`config.mk`:
```
export PLATFORM = ihp-sg13g2
export DESIGN_NAME = fpdiv
export DESIGN_NICKNAME = d
export VERILOG_FILES = /design/src/rtl/fpdiv.sv
export SDC_FILE = /design/constraint.sdc
export NUM_CORES = 1
export LEC_CHECK = 0
export ABC_CLOCK_PERIOD_IN_PS = 1200
export BUFFER_PORTS_ARGS = -buffer_cell sg13g2_buf_2
export CAP_MARGIN = 10
export CORE_MARGIN = 20
export CORE_UTILIZATION = 45
export CTS_CLUSTER_SIZE = 8
export DETAILED_ROUTE_END_ITERATION = 6
export HOLD_SLACK_MARGIN = 0.08
export PLACE_DENSITY = 0.68
export SYNTH_ARGS = -nofsm -noshare
export SYNTH_HDL_FRONTEND = slang
export SYNTH_SLANG_ARGS = --single-unit
```
`constraint.sdc`:
```
create_clock -name clk -period 1.2 [get_ports clk]
set_input_delay 0.12 -clock clk [delete_from_list [all_inputs] [get_ports clk]]
set_output_delay 0.12 -clock clk [all_outputs]
set_load 0.005 [all_outputs]
```
`src/rtl/fpdiv.sv`:
```
// Iterative 11-bit floating-point divider {sign, exp, frac}: one divide in flight, fixed 11-cycle latency.
// Define FPDIV_ROUND_EN for round-to-nearest-even; otherwise the quotient is truncated.
module fpdiv #(
  parameter int EXP_W = 4,
  parameter int MAN_W = 6,
  parameter int BIAS  = 7
) (
  input  logic                       clk,
  input  logic                       rst_n,
  input  logic                       in_ready,
  input  logic [EXP_W+MAN_W:0]       a,
  input  logic [EXP_W+MAN_W:0]       b,
  output logic [EXP_W+MAN_W:0]       quotient,
  output logic                       done,
  output logic                       busy,
  output logic                       ovf,
  output logic                       dz
);

  localparam int W  = 1 + EXP_W + MAN_W;
  localparam int MW = MAN_W + 1;          // mantissa including hidden bit
  localparam int QW = MAN_W + 3;          // integer bit + fraction + guard + one sticky bit
  localparam int EW = EXP_W + 2;
  localparam int CW = $clog2(QW + 1);

  typedef enum logic [1:0] {IDLE, DIV, NORM} state_t;

  state_t                state_r;
  logic [CW-1:0]         cnt_r;
  logic [W-1:0]          a_r;
  logic [W-1:0]          b_r;
  logic [MW:0]           rem_r;
  logic [QW-1:0]         q_r;
  logic signed [EW-1:0]  e_r;

  logic [MW-1:0]         mb_s;
  logic                  ge_s;
  logic [MW-1:0]         diff_s;
  logic                  sign_s;
  logic [MAN_W-1:0]      frac_s;
  logic signed [EW-1:0]  e_n_s;
  logic [W-1:0]          res_s;
  logic                  ovf_s;
  logic                  dz_s;
`ifdef FPDIV_ROUND_EN
  logic                  guard_s;
  logic                  sticky_s;
  logic                  carry_s;
`endif

  // One restoring-division step plus normalize/round/exception handling of the finished quotient.
  always_comb begin
    mb_s   = {1'b1, b_r[MAN_W-1:0]};
    ge_s   = (rem_r >= {1'b0, mb_s});
    diff_s = ge_s ? MW'(rem_r - {1'b0, mb_s}) : rem_r[MW-1:0];
    sign_s = a_r[W-1] ^ b_r[W-1];
    ovf_s  = 1'b0;
    dz_s   = 1'b0;
    if (q_r[QW-1]) begin
      frac_s = q_r[QW-2 -: MAN_W];
      e_n_s  = e_r;
    end else begin
      frac_s = q_r[QW-3 -: MAN_W];
      e_n_s  = e_r - EW'(1);
    end
`ifdef FPDIV_ROUND_EN
    guard_s  = q_r[QW-1] ? q_r[1] : q_r[0];
    sticky_s = (q_r[QW-1] & q_r[0]) | (|rem_r);
    {carry_s, frac_s} = {1'b0, frac_s} + (MAN_W+1)'(guard_s & (sticky_s | frac_s[0]));
    if (carry_s) begin
      e_n_s = e_n_s + EW'(1);
    end else begin
      e_n_s = e_n_s;
    end
`endif
    res_s = {sign_s, e_n_s[EXP_W-1:0], frac_s};
    if (b_r[W-2 -: EXP_W] == {EXP_W{1'b0}}) begin
      res_s = {sign_s, {(W-1){1'b1}}};
      dz_s  = 1'b1;
    end else if (a_r[W-2 -: EXP_W] == {EXP_W{1'b0}}) begin
      res_s = {sign_s, {(W-1){1'b0}}};
    end else if (e_n_s > $signed(EW'((1 << EXP_W) - 1))) begin
      res_s = {sign_s, {(W-1){1'b1}}};
      ovf_s = 1'b1;
    end else if (e_n_s < $signed(EW'(1))) begin
      res_s = {sign_s, {(W-1){1'b0}}};
    end else begin
      res_s = res_s;
    end
  end

  // Control FSM: capture, setup + one quotient bit per cycle, then register the result.
  always_ff @(posedge clk or negedge rst_n) begin
    if (!rst_n) begin
      state_r  <= IDLE;
      cnt_r    <= {CW{1'b0}};
      a_r      <= {W{1'b0}};
      b_r      <= {W{1'b0}};
      rem_r    <= {(MW+1){1'b0}};
      q_r      <= {QW{1'b0}};
      e_r      <= {EW{1'b0}};
      quotient <= {W{1'b0}};
      done     <= 1'b0;
      busy     <= 1'b0;
      ovf      <= 1'b0;
      dz       <= 1'b0;
    end else begin
      done <= 1'b0;
      case (state_r)
        IDLE: begin
          if (in_ready) begin
            a_r     <= a;
            b_r     <= b;
            cnt_r   <= {CW{1'b0}};
            busy    <= 1'b1;
            state_r <= DIV;
          end
        end
        DIV: begin
          // Count 0 loads the dividend and exponent; counts 1..QW each retire one quotient bit.
          if (cnt_r == {CW{1'b0}}) begin
            rem_r <= {1'b0, 1'b1, a_r[MAN_W-1:0]};
            q_r   <= {QW{1'b0}};
            e_r   <= EW'({2'b00, a_r[W-2 -: EXP_W]}) - EW'({2'b00, b_r[W-2 -: EXP_W]}) + EW'(BIAS);
          end else begin
            rem_r <= {diff_s, 1'b0};
            q_r   <= {q_r[QW-2:0], ge_s};
          end
          if (cnt_r == CW'(QW)) begin
            state_r <= NORM;
          end
          cnt_r <= cnt_r + CW'(1);
        end
        NORM: begin
          quotient <= res_s;
          ovf      <= ovf_s;
          dz       <= dz_s;
          done     <= 1'b1;
          busy     <= 1'b0;
          state_r  <= IDLE;
        end
        default: state_r <= IDLE;
      endcase
    end
  end

endmodule
```
Yosys cells after proc, flatten, opt, wreduce, memory -nomap -nowiden
Cells that the tools add are included.
{"block": "op_classes", "add_sub_neg": 5, "order_cmp": 3, "n_eq_ne": 5, "reduce_logical": 11, "bitwise_logic": 1, "mux": 21}
{"operator": "$mux W10", "n": 4}
{"operator": "$logic_not A4 Y1", "n": 3}
{"operator": "$mux W6", "n": 2}
{"operator": "$reduce_and A2 Y1", "n": 5}
{"operator": "$mux W9", "n": 1}
{"operator": "$ge A8 B7 Y1", "n": 1}
{"operator": "$mux W8", "n": 1}
{"operator": "$pmux W4 S2", "n": 1}
{"operator": "$mux W7", "n": 1}
{"operator": "$sub A7 B7 Y7", "n": 1}
{"operator": "$add A5 B4 Y6 const B", "n": 1}
{"operator": "$gt A6 B5 Y1 const B", "n": 1}
{"operator": "$lt A6 B2 Y1 const B", "n": 1}
{"operator": "$mux W1", "n": 6}
{"operator": "$sub A6 B2 Y6 const B", "n": 1}
{"operator": "$sub A4 B4 Y5", "n": 1}
{"operator": "$add A4 B1 Y4 const B", "n": 1}
{"operator": "$eq A4 B4 Y1 const B", "n": 1}
{"operator": "$mux W2", "n": 2}
{"operator": "$mux W4", "n": 1}
{"operator": "$ne A2 B2 Y1 const B", "n": 2}
{"operator": "$pmux W2 S2", "n": 1}
{"operator": "$reduce_bool A2 Y1", "n": 2}
{"operator": "$eq A2 B1 Y1 const B", "n": 1}
{"operator": "4 further kinds", "n": 4}
{"block": "word_totals", "inputBits": 25, "output_inout_bits": 15, "word_cells": 58, "ff_bits": 66}

Depth between registers and ports, before layout
Gate-level depths: netlist of run 1.
{"block": "logic_depth", "word_depth": 7, "depth_mapped": 8, "ltp_nobuf": 7}

Least setup slack after synthesis of run 1
No wires, ideal clock.
{"block": "synth_timing", "path_type": "reg2reg", "startpoint": "register rem_r[2]", "endpoint": "register rem_r[3]", "n_path_buf": 1, "arrival_ps": 1157, "path_stages_with_launch": 9, "path_slack_ps": -80, "cell_sequence": "dfrbpq_1 > nand2b_1 > nand3b_1 > a221oi_1 > o21ai_1 > nand3_1 > buf_8 > mux2_2 > nand2b_1"}
{"block": "synth_via", "elab_chain_cells": 3, "elab_cells_between_ends": 4}
{"element": "start: declaration", "line_no": "32", "text": "logic [MW:0] rem_r;"}
{"element": "start signal: assignment", "line_no": "99", "text": "rem_r <= {(MW+1){1'b0}};"}
{"element": "start signal: assignment", "line_no": "122", "text": "rem_r <= {1'b0, 1'b1, a_r[MAN_W-1:0]};"}
{"element": "start signal: assignment", "line_no": "126", "text": "rem_r <= {diff_s, 1'b0};"}
{"element": "$sub A7 B7 Y7 / $ge A8 B7 Y1 (equally long branches)", "line_no": "55, 54"}
{"element": "$mux W7 *", "line_no": "55", "text": "diff_s = ge_s ? MW'(rem_r - {1'b0, mb_s}) : rem_r[MW-1:0];"}
{"element": "$mux W8 *", "line_no": "121", "text": "if (cnt_r == {CW{1'b0}}) begin"}
Mark *: on every way between the ends. The rest lies on a longest branch, timed or not.
A chain may end at the register's enable or synchronous reset.

Final worst setup path of run 1
{"block": "layout_timing", "startpoint": "register b_r[2]", "endpoint": "register rem_r[2]"}
{"block": "layout_via", "elab_chain_cells": 3}
{"element": "start: declaration", "line_no": "31", "text": "logic [W-1:0] b_r;"}
{"element": "start signal: assignment", "line_no": "98", "text": "b_r <= {W{1'b0}};"}
{"element": "$ge A8 B7 Y1", "line_no": "54", "text": "ge_s = (rem_r >= {1'b0, mb_s});"}
{"element": "$mux W7", "line_no": "55"}
{"element": "$mux W8", "line_no": "121"}
Every way passes these cells.

==> summary.txt, run 1 <==
Place
  – DP Worst Slack: -69.0 ps
  – GP Congestion: around 0.49
  – HPWL after DPL: roughly 8000 um
  – Port buffer count: 39
  – Placed Area: 6910 um2

Final layout
  – Final Cell Area: around 7900 um2
  – Nets: 520
  – P&R area growth vs syn: 27.6%
  – Filler cells: just under 700
  – Final core occ: about three fifths
  – Share of cells above drive strength 1: about 16%
  – ANT cells: 0

Floorplanning
  – Placement Rows: 30
  – Die Y-Extent: about 160 um
  – Initial Utilization: a little under half
  – I/O pins: 40
  – Core Footprint: 13200 um2
  – Die area: 24700 um2
  – Die width: around 160 um
  – # Taps: 0

CTS
  – Clock buffer depth: 2
  – # clock sinks: between 60 and 70
  – Worst-Skew Late Latency: 340 ps
  – CTS root buf: buf_4
  – Worst-path clk slew: 30 ps
  – CTS tree: built
  – TritonCTS Buffers: 17
  – H-tree lvl count: 4

Drt
  – Initial drt markers: 126
  – First-pass detailed-route iteration total: 4
  – Final wirelength: 10800 um
  – Drc violations: 0
  – Final ANT Viol Nets: 0
  – Via density: approximately 5.7
  – Routed len/inst: 21.3 um
  – Vias: slightly below 3000

Logic synthesis
  – Synthesized area per cell: 17.3 um2
  – XOR/XNOR Fraction of Synth Area: 3.77%
  – Register bit count reported by yosys: 66
  – Synth Flop Type: dfrbpq_1
  – Synth unique cells: 29
  – Cells after Synth: approximately 360
  – Proportion of synthesized area in mux cells: between 8 and 9%
  – Simple logic cell fraction of the synthesized area: between 10% and 20%
  – Warnings from Yosys: 1
  – Compound-Gate Fraction of Synth Area: between 10% and 20%
  – Seq/Total Area, Yosys: a little over half
  – Synth Cell Area: slightly above 6000 um2
  – Syn_nets: ~380
  – Largest family of logic cells by synthesized area: simple AND/OR/NAND/NOR gates

Worst setup path
  – Max incr delay on CP: roughly 200 ps
  – CP required: approximately 1400 ps
  – Critical path class: flip-flop to flip-flop
  – Register-to-register setup slack: -160 ps
  – Worst Setup End Kind: flip-flop
  – Critical Path AT: 1560 ps
  – CP max stage cell: dfrbpq_1
  – Cell chain of the critical path: inv_1, a221oi_1, a221oi_1, buf_2, buf_1, o21ai_1, nand3_1, buf_8, mux2_2, nand4_1
  – Cell family with the largest share of critical-path delay: buffers and inverters
  – CP max FO: 8
  – Most used cell, CP: a221oi_1
  – CP bufs+invs: 4
  – Startpoint types: flip-flop

Power
  – Net Sw Frac: 28.6%
  – Clock Power Share: 16.0%
  – Cell internal pwr: ~7.5 mW
  – PwrDens: ~1300 nW/um2
  – Net Sw Power: between 2 and 3 mW
  – Pleak: ~390 nW
  – Power Total: ~10 mW
  – Flop pwr share: 46.3%
  – Worst IR drop on VDD: about 11000 uV
  – Comb power frac: between 30% and 40%

Global routing
  – Grt ovf: 0
  – Overall Global Routing Usage: around 6.2%
  – First-pass GRT wire length: 17200 um
  – Antenna violations before repair: 0
  – Vias in the first global route: 2979
  – Largest net degree at the start of global routing: 17

STA
  – Final count of pins violating max slew: 0
  – Pins over their fanout limit: 1
  – RSZ-0062 raised after global routing: yes
  – Rel. slew slack: approximately nine tenths
  – # setup viols final: 7
  – Clk_skew: roughly 3.1 ps
  – Slew @ Worst Pin: between 200 and 250 ps
  – Maximum clock frequency: about 0.74 GHz
  – Hold Vio Cnt, Final: 0
  – Crit share post-route: 113%
  – Final setup margin: -158 ps
  – Setup TNS: -818 ps
  – Post-layout minimum cycle time: between 1000 and 1500 ps

Outcome
  – Outcome: complete, but fails checks
  – Violations in the final reports: max-fanout violations, negative setup slack

Hold path
  – Type of the most critical hold path: flip-flop to flip-flop

Flow run
  – Max capacitance violation total: 0
==> state kept, by name (all words and copies together), names as in the netlist, 2 cells and up <==
signal	count
rem_r	8
a_r	11
quotient	11
b_r	11
cnt_r	4
state_r	2
q_r	9
e_r	6
==> cells in the final DEF, fill, tap and decap left out, drive strengths merged, types with 9 or more instances in the layout <==
master / count
inv: 32
nand3: 9
nand2b: 17
buf: 130
nor2b: 12
a21oi: 30
dlygate4sd3: 24
nor2: 12
nand2: 41
xnor2: 9
mux2: 28
o21ai: 43
dfrbpq: 66
==> power by group through the flow <==
| stage | registers, mW | logic (mW) | clock network [mW] |
|---|---|---|---|
| global route | 4.94 | 4.39 | 1.81 |
| floorplan | 4.82 | 2.64 | 0 |
| CTS | 4.84 | 3.86 | 1.72 |
| finish | 4.85 | 3.95 | 1.68 |
| global placement | 4.84 | 3.65 | 0 |
| detailed placement | 4.88 | 3.75 | 0 |
==> worst register-to-register path, delay by kind of cell (launching register included) <==
family,cells,stage delay (ps)
compound gates,3,310
flops,1,200
buf+inv,4,380
simple gates,2,210
mux,1,140
==> what timing repair did <==
| action | in CTS | in global routing |
|---|---|---|
| setup buffers | 3 | 5 |
| hold buffers | 24 | 0 |
| endpoints found under the hold margin | 26 | 0 |
| setup endpoints to repair | 6 | 16 |
| gates resized for setup | 2 | 5 |
| pin swaps | 8 | 5 |
==> final timing paths <==
kind	start	to	depth (start not counted)
min in group asynchronous	rst_n	a_r[5]	2
worst max-delay path	b_r[2]	rem_r[2]	10
worst max register to register	b_r[2]	rem_r[2]	10
worst min register to register	quotient[10]	quotient[10]	2
worst min-delay path	quotient[10]	quotient[10]	2
max in group asynchronous	rst_n	quotient[7]	4
==> final cells by class <==
class                           instances  area [um2]  area share (%)
Clock buffer                           17         392            4.98
Clock inverter                         14        76.2           0.969
Inverter                               18        98.0            1.25
Timing Repair Buffer                  137        1360            17.3
Multi-Input combinational cell        255        2700            34.3
Sequential cell                        66        3240            41.2
==> kinds of logic after synthesis <==
group	after synthesis
and+or+nand+nor	120
DFF	66
muxes	28
buffers and inverters	35
AOI/OAI and AO/OA	91
xor gates and xnor gates	16
==> layer usage <==
layer   vias to the layer above  global-route usage (%)  wire length (um)
Metal3                       51                    9.60              4630
Metal4                        0                       0               351
Metal2                     1270                    15.8              5810
Metal1                     1581                       -                 -
Metal5                        -                       0                 0
==> cell usage after synthesis (9+ instances only) <==
library cell,count,area (um2)
nor2b_1,12,109
a21oi_1,30,272
nand3_1,9,81.6
nand2b_1,17,154
buf_1,14,102
o21ai_1,43,390
dfrbpq_1,66,3230
mux2_1,25,454
inv_1,18,98.0
nand2_1,41,298
nor2_1,12,87.1
xnor2_1,9,131
==> metrics by stage <==
| stage | instances | hold slack, ps |
|---|---|---|
| 4_1_cts | 502 | 286 |
| 3_5_place_dp | 444 | 278 |
| 3_3_place_gp | 444 | 271 |
| 5_1_grt | 507 | 307 |
| 6_report | 507 | 283 |
| 2_1_floorplan | 356 | 216 |
Note: power is estimated with default switching activity, not from simulation.
==> run 2, diff against run 1 <==
--- a/config.mk
+++ b/config.mk
@@ -13,6 +13,7 @@
 export CTS_CLUSTER_SIZE = 8
 export DETAILED_ROUTE_END_ITERATION = 6
 export HOLD_SLACK_MARGIN = 0.08
+export MAX_ROUTING_LAYER = Metal4
 export PLACE_DENSITY = 0.68
 export SYNTH_ARGS = -nofsm -noshare
 export SYNTH_HDL_FRONTEND = slang
==> summary.txt, run 2 (synthesis gave the netlist of run 1 again) <==
Floorplanning
  – Die area: 24700 um2 (unchanged)
  – # Taps: 0 (unchanged)
  – Placement Rows: 30 (unchanged)
  – I/O pins: 40 (unchanged)
  – Die Y-Extent: 157 um (unchanged)
  – Core Footprint: 13200 um2 (unchanged)
  – Die width: 157 um (unchanged)
  – Initial Utilization: 46.6% (unchanged)

STA
  – Minimum hold slack: 283 ps (-0.0510 ps)
  – Post-layout minimum cycle time: 1360 ps (+4.19 ps)
  – Hold Vio Cnt, Final: 0 (unchanged)
  – Final count of pins violating max slew: 0 (unchanged)
  – Pins over their fanout limit: 1 (unchanged)
  – # setup viols final: 7 (unchanged)
  – Slew @ Worst Pin: 238 ps (-0.225 ps)
  – Final setup margin: -162 ps (-4.19 ps)
  – Setup TNS: -866 ps (-48.4 ps)
  – RSZ-0062 raised after global routing: yes
  – Rel. slew slack: 90.5% (about the same)
  – Crit share post-route: 114% (+0.35 points)
  – Clk_skew: 3.29 ps (+0.210 ps)
  – Maximum clock frequency: 0.734 GHz (-0.31%)

Worst setup path
  – CP required: 1400 ps (about the same)
  – Reg2reg end: rem_r[2]
  – Startpoint types: flip-flop
  – R2R Path Start: b_r[2]
  – Worst Setup End Kind: flip-flop
  – Register-to-register setup slack: -160 ps (about the same)
  – Critical path class: flip-flop to flip-flop
  – Critical Path AT: 1570 ps (about the same)
  – CP max FO: 8 (unchanged)
  – R2R depth: 10 (unchanged)

Final layout
  – Nets: 520 (unchanged)
  – Commonest cells after routing, fill and taps aside: dfrbpq_1, buf_1, buf_2
  – Layout Cells excl Fill: 507 (unchanged)
  – P&R area growth vs syn: 27.6% (unchanged)
  – Commonest non-fill, non-tap cell in the layout: dfrbpq_1
  – Top Registers: a_r (11), b_r (11), quotient (11)
  – Share of cells above drive strength 1: 16.0% (unchanged)
  – ANT cells: 0 (unchanged)

Global routing
  – Overall Global Routing Usage: 8.58% (+2.4 points)
  – Grt ovf: 0 (unchanged)
  – Antenna violations before repair: 0 (unchanged)
  – Vias in the first global route: 2989 (+0.34%)
  – Largest net degree at the start of global routing: 17 (unchanged)
  – First-pass GRT wire length: 17300 um (+0.21%)

Hold path
  – Hold Path Sink: quotient[10]
  – Type of the most critical hold path: flip-flop to flip-flop
  – Hold path start: quotient[10]
  – Hold path cells: 2 (unchanged)

Outcome
  – Violations in the final reports: max-fanout violations, negative setup slack
  – Outcome: complete, but fails checks

CTS
  – Clock buffer depth: 2 (unchanged)
  – CTS root buf: buf_4
  – H-tree lvl count: 4 (unchanged)
  – # clock sinks: 66 (unchanged)
  – TritonCTS Buffers: 17 (unchanged)
  – Worst-path clk slew: 30 ps (about the same)
  – Worst-Skew Late Latency: 330 ps (about the same)
  – CTS tree: built

Power
  – Pleak: 390 nW (unchanged)
  – PwrDens: 1330 nW/um2 (about the same)
  – Worst IR drop on VDD: 10700 uV (about the same)
  – Power Total: 10.5 mW (about the same)

Drt
  – Final wirelength: 10800 um (about the same)
  – Vias: 2883 (-0.65%)
  – Drc violations: 0 (unchanged)
  – First-pass detailed-route iteration total: 4 (unchanged)
  – Via density: 5.69 (-0.65%)
  – Final ANT Viol Nets: 0 (unchanged)
  – Routed len/inst: 21.3 um (about the same)
  – Wire length on Metal4: 262 um (-25%)
  – DR WL Metal3: 4620 um (-0.30%)
  – Length of routed wiring on Metal2: 5910 um (+1.8%)
  – Initial drt markers: 159 (+26%)

Place
  – Cell count after placement: 444 (unchanged)
  – DP Worst Slack: -69.0 ps (unchanged)
  – HPWL after DPL: 7980 um (unchanged)
  – GP Congestion: 0.599 (+23%)
  – Port buffer count: 39 (unchanged)

Flow run
  – Max capacitance violation total: 0 (unchanged)
## run 2: cell counts in the layout (fill, tap and decap cells not counted)
Identical to the previous run, type by type.
## run 2: worst max-delay path by stage
stage,cells past startpoint,startpoint,slack (ps),endpoint
floorplan,8,rem_r[4],-30,rem_r[3]
global placement,8,rem_r[2],-4,rem_r[7]
detailed placement,8,rem_r[2],-70,rem_r[7]
CTS,8,rem_r[2],-50,rem_r[7]
global route,10,rem_r[0],-260,rem_r[1]
finish,10,b_r[2],-160,rem_r[2]
## run 2: worst max-delay path: stages (launching register included)
cell      delay [ps]
dfrbpq_1         200
inv_1             80
a221oi_1         160
a221oi_1          70
buf_2            110
buf_1             70
o21ai_1           80
nand3_1          130
buf_8            120
mux2_2           140
nand4_1           80
## run 2: what timing repair did
action	4_1_cts	5_1_grt
setup endpoints to repair	6	16
gates resized for setup	2	5
setup buffers	3	5
pin swaps	8	5
hold buffers	24	0
endpoints found under the hold margin	26	0
## run 2: per-layer routing
| layer | track usage, % | share of wire [%] | up-vias |
|---|---|---|---|
| Metal4 | 0 | 2.4 | 0 |
| Metal5 | - | 0 | - |
| Metal2 | 15.7 | 55 | 1257 |
| Metal3 | 9.67 | 43 | 46 |
| Metal1 | - | - | 1580 |
## run 2: final cells by class
type                    instances  area [um2]
clock inverters                14        76.2
flip-flops and latches         66        3240
clock buffers                  17         392
repair buffers                137        1360
fillers                       688        5360
multi-input cells             255        2700
inverters                      18        98.0
## run 2: report_power, final
| group | switching (mW) | internal (mW) |
|---|---|---|
| clock network | 0.641 | 1.04 |
| logic | 1.91 | 2.05 |
| registers | 0.460 | 4.39 |
| total | 3.01 | 7.48 |
## run 2: per-stage QoR
step,util [%],cell area [um2]
floorplan,-,6170
global placement,52.3,6910
detailed placement,52.3,6910
CTS,59.0,7800
global route,59.5,7870
finish,59.5,7870
==> run 3, diff against run 2 <==
--- a/config.mk
+++ b/config.mk
@@ -5,12 +5,12 @@
 export SDC_FILE = /design/constraint.sdc
 export NUM_CORES = 1
 export LEC_CHECK = 0
+export ABC_AREA = 1
 export ABC_CLOCK_PERIOD_IN_PS = 1200
 export BUFFER_PORTS_ARGS = -buffer_cell sg13g2_buf_2
 export CAP_MARGIN = 10
 export CORE_MARGIN = 20
 export CORE_UTILIZATION = 45
-export CTS_CLUSTER_SIZE = 8
 export DETAILED_ROUTE_END_ITERATION = 6
 export HOLD_SLACK_MARGIN = 0.08
 export MAX_ROUTING_LAYER = Metal4
==> summary.txt, run 3 <==
Logic synthesis
  – Syn_nets: 394 (+3.4%)
  – Most numerous cell in the Yosys netlist: dfrbpq_1
  – Synthesized area per cell: 16.2 um2 (-6.2%)
  – Synth cell count leaders: dfrbpq_1, nand2_1, inv_1
  – Synth Cell Area: 5990 um2 (-2.8%)
  – Synth top area cells: dfrbpq_1, nand2_1, o21ai_1
  – Warnings from Yosys: 1 (unchanged)
  – Area share of the leading cell type in the synthesized netlist: 54.0% (+1.5 points)
  – Synth Flop Type: dfrbpq_1
  – Area leader, netlist: dfrbpq_1
  – Synth unique cells: 28 (-3.4%)
  – Cells after Synth: 369 (+3.7%)
  – Seq/Total Area, Yosys: 54.0% (+1.5 points)
  – Register bit count reported by yosys: 66 (unchanged)

Power
  – Worst IR drop on VDD: 16700 uV (+56%)
  – Pleak: 353 nW (-9.5%)
  – Flop pwr share: 47.4% (+1.2 points)
  – Cell internal pwr: 7.07 mW (-5.6%)
  – Net Sw Frac: 29.0% (+0.37 points)
  – Net Sw Power: 2.89 mW (-3.9%)
  – Comb power frac: 35.8% (-2.0 points)
  – PwrDens: 1280 nW/um2 (-3.9%)
  – Clock Power Share: 16.8% (+0.8 points)
  – Power Total: 9.96 mW (-5.1%)

Worst setup path
  – Register-to-register setup slack: -130 ps (+30 ps)
  – CP max FO: 4 (-4)
  – Critical Path AT: 1540 ps (-30 ps)
  – Worst Setup End Kind: flip-flop
  – R2R Path Start: rem_r[1]
  – CP required: 1410 ps (about the same)
  – R2R depth: 17 (+7)
  – Reg2reg end: rem_r[1]
  – Startpoint types: flip-flop
  – Critical path class: flip-flop to flip-flop

Global routing
  – Grt ovf: 0 (unchanged)
  – First-pass GRT wire length: 17100 um (-0.83%)
  – Largest net degree at the start of global routing: 17 (unchanged)
  – Vias in the first global route: 2905 (-2.8%)
  – Antenna violations before repair: 0 (unchanged)
  – Overall Global Routing Usage: 8.75% (+0.17 points)

Drt
  – Final ANT Viol Nets: 0 (unchanged)
  – Initial drt markers: 181 (+14%)
  – Final wirelength: 10500 um (-2.9%)
  – Drc violations: 0 (unchanged)
  – Routed len/inst: 19.6 um (-8.0%)
  – First-pass detailed-route iteration total: 4 (unchanged)
  – Vias: 2862 (-0.73%)
  – Via density: 5.35 (-5.9%)

STA
  – Rel. slew slack: 90.4% (about the same)
  – Pins over their fanout limit: 1 (unchanged)
  – Hold Vio Cnt, Final: 0 (unchanged)
  – Clk_skew: 11.0 ps (+7.74 ps)
  – Crit share post-route: 111% (-2.7 points)
  – # setup viols final: 17 (+10)
  – Slew @ Worst Pin: 240 ps (+1.74 ps)
  – Post-layout minimum cycle time: 1330 ps (-32.3 ps)
  – Maximum clock frequency: 0.752 GHz (+2.4%)
  – Minimum hold slack: 141 ps (-142 ps)
  – Final count of pins violating max slew: 0 (unchanged)
  – Final setup margin: -130 ps (+32.3 ps)
  – RSZ-0062 raised after global routing: yes

Place
  – Port buffer count: 39 (unchanged)
  – HPWL after DPL: 7490 um (-6.1%)
  – Placed Area: 6740 um2 (-2.5%)
  – GP Congestion: 0.619 (+3.3%)

Floorplanning
  – Initial Utilization: 47.5% (+0.85 points)
  – # Taps: 0 (unchanged)
  – Die Y-Extent: 155 um (-1.1%)
  – I/O pins: 40 (unchanged)
  – Placement Rows: 29 (-3.3%)
  – Core Footprint: 12600 um2 (-4.5%)
  – Die width: 155 um (-1.1%)
  – Die area: 24100 um2 (-2.1%)

Final layout
  – Final Cell Area: 7770 um2 (-1.2%)
  – Nets: 548 (+5.4%)
  – Commonest non-fill, non-tap cell in the layout: buf_1
  – P&R area growth vs syn: 29.7%
  – Share of cells above drive strength 1: 17.2% (+1.2 points)
  – ANT cells: 0 (unchanged)
  – Commonest cells after routing, fill and taps aside: buf_1, dfrbpq_1, nand2_1
  – Top Registers: a_r (11), b_r (11), quotient (11)

CTS
  – # clock sinks: 66 (unchanged)
  – Clock buffer depth: 2 (unchanged)
  – TritonCTS Buffers: 17 (unchanged)
  – Worst-path clk slew: 30 ps (about the same)
  – H-tree lvl count: 4 (unchanged)
  – Worst-Skew Late Latency: 340 ps (about the same)
  – CTS root buf: buf_4
  – CTS tree: built

Flow run
  – Max capacitance violation total: 0 (unchanged)

Hold path
  – Type of the most critical hold path: input port to asynchronous set/reset pin

Outcome
  – Violations in the final reports: max-fanout violations, negative setup slack
  – Outcome: complete, but fails checks
run 3: changes by cell type after synthesis, sizes merged, moves of 5 or more:
cell and change:
a21o -5, buf -5, inv +23, mux2 -11
nand2 +30, nand2b -9, nor2 +21, nor2b -8
nor3 -7, o21ai -6, xnor2 +8
run 3: how the worst max path moves through the flow:
stage | startpoint | end | slack (ps) | depth (start not counted)
after floorplan | q_r[8] | quotient[0] | -70 | 15
after global placement | b_r[0] | rem_r[6] | -70 | 15
after detailed placement | b_r[0] | rem_r[6] | -100 | 15
after CTS | b_r[0] | rem_r[6] | -60 | 15
after global routing | b_r[1] | rem_r[2] | -270 | 16
final | rem_r[1] | rem_r[1] | -130 | 17
run 3: cell families (layout without fill, tap and decap cells):
group           after synthesis  in the layout  share of synthesized area, %
compound gates               78             78                          12.1
xor+xnor                     20             20                          4.84
buf+inv                      53            219                          5.60
flops                        66             66                          54.0
mux                          17             17                          5.15
simple gates                135            135                          18.3
run 3: routing by layer:
| metal | routed length, um | up-vias | track usage [%] |
|---|---|---|---|
| Metal4 | 348 | 0 | 0.249 |
| Metal1 | - | 1586 | - |
| Metal5 | 0 | - | - |
| Metal3 | 4240 | 64 | 8.95 |
| Metal2 | 5900 | 1212 | 17.0 |
run 3: per-stage QoR:
step                      TNS, ps  util [%]  setup slack, ps  cells
after detailed placement     -839      53.4             -103    458
after global routing        -3530      61.6             -273    535
after CTS                    -637      61.1            -58.7    529
after floorplan              -553         -            -71.1    369
after global placement       -399      53.4            -72.1    458
final                       -1260      61.6             -130    535
run 3: layout make-up:
class | count | area (um2)
fill | 663 | 4860
sequential | 66 | 3240
multi-input combinational | 250 | 2450
timing repair buffer | 147 | 1380
clock buffer | 17 | 392
inverter | 41 | 234
clock inverter | 14 | 76.2
run 3: worst max-delay path, stage by stage, from the launching register on:
cell and delay, ps:
dfrbpq_2 210, nor2_2 40, o21ai_1 110, nand2_1 90, nand2_2 40, nand2_2 40, nand2_2 40, nand2_2 50
nand2_2 40, nand2_2 60, nand2_2 50, buf_1 80, nand2_2 60, nand2_2 60, nand2_2 60, nand2_2 30
nand3_1 70, nand2_1 60
run 3: power by group through the flow:
stage | registers [mW] | logic, mW | clock network [mW]
3_5_place_dp | 4.75 | 3.19 | 0
4_1_cts | 4.73 | 3.42 | 1.71
5_1_grt | 4.81 | 3.99 | 1.80
3_3_place_gp | 4.71 | 3.10 | 0
2_1_floorplan | 4.66 | 2.29 | 0
6_report | 4.72 | 3.56 | 1.67
run 3: what timing repair did:
item                                    CTS  global route
hold buffers                             23             0
endpoints found under the hold margin    25             0
endpoints found under the setup margin   16            25
pin swaps                                 6             8
resized for setup                         3             6
setup buffers                            17             8
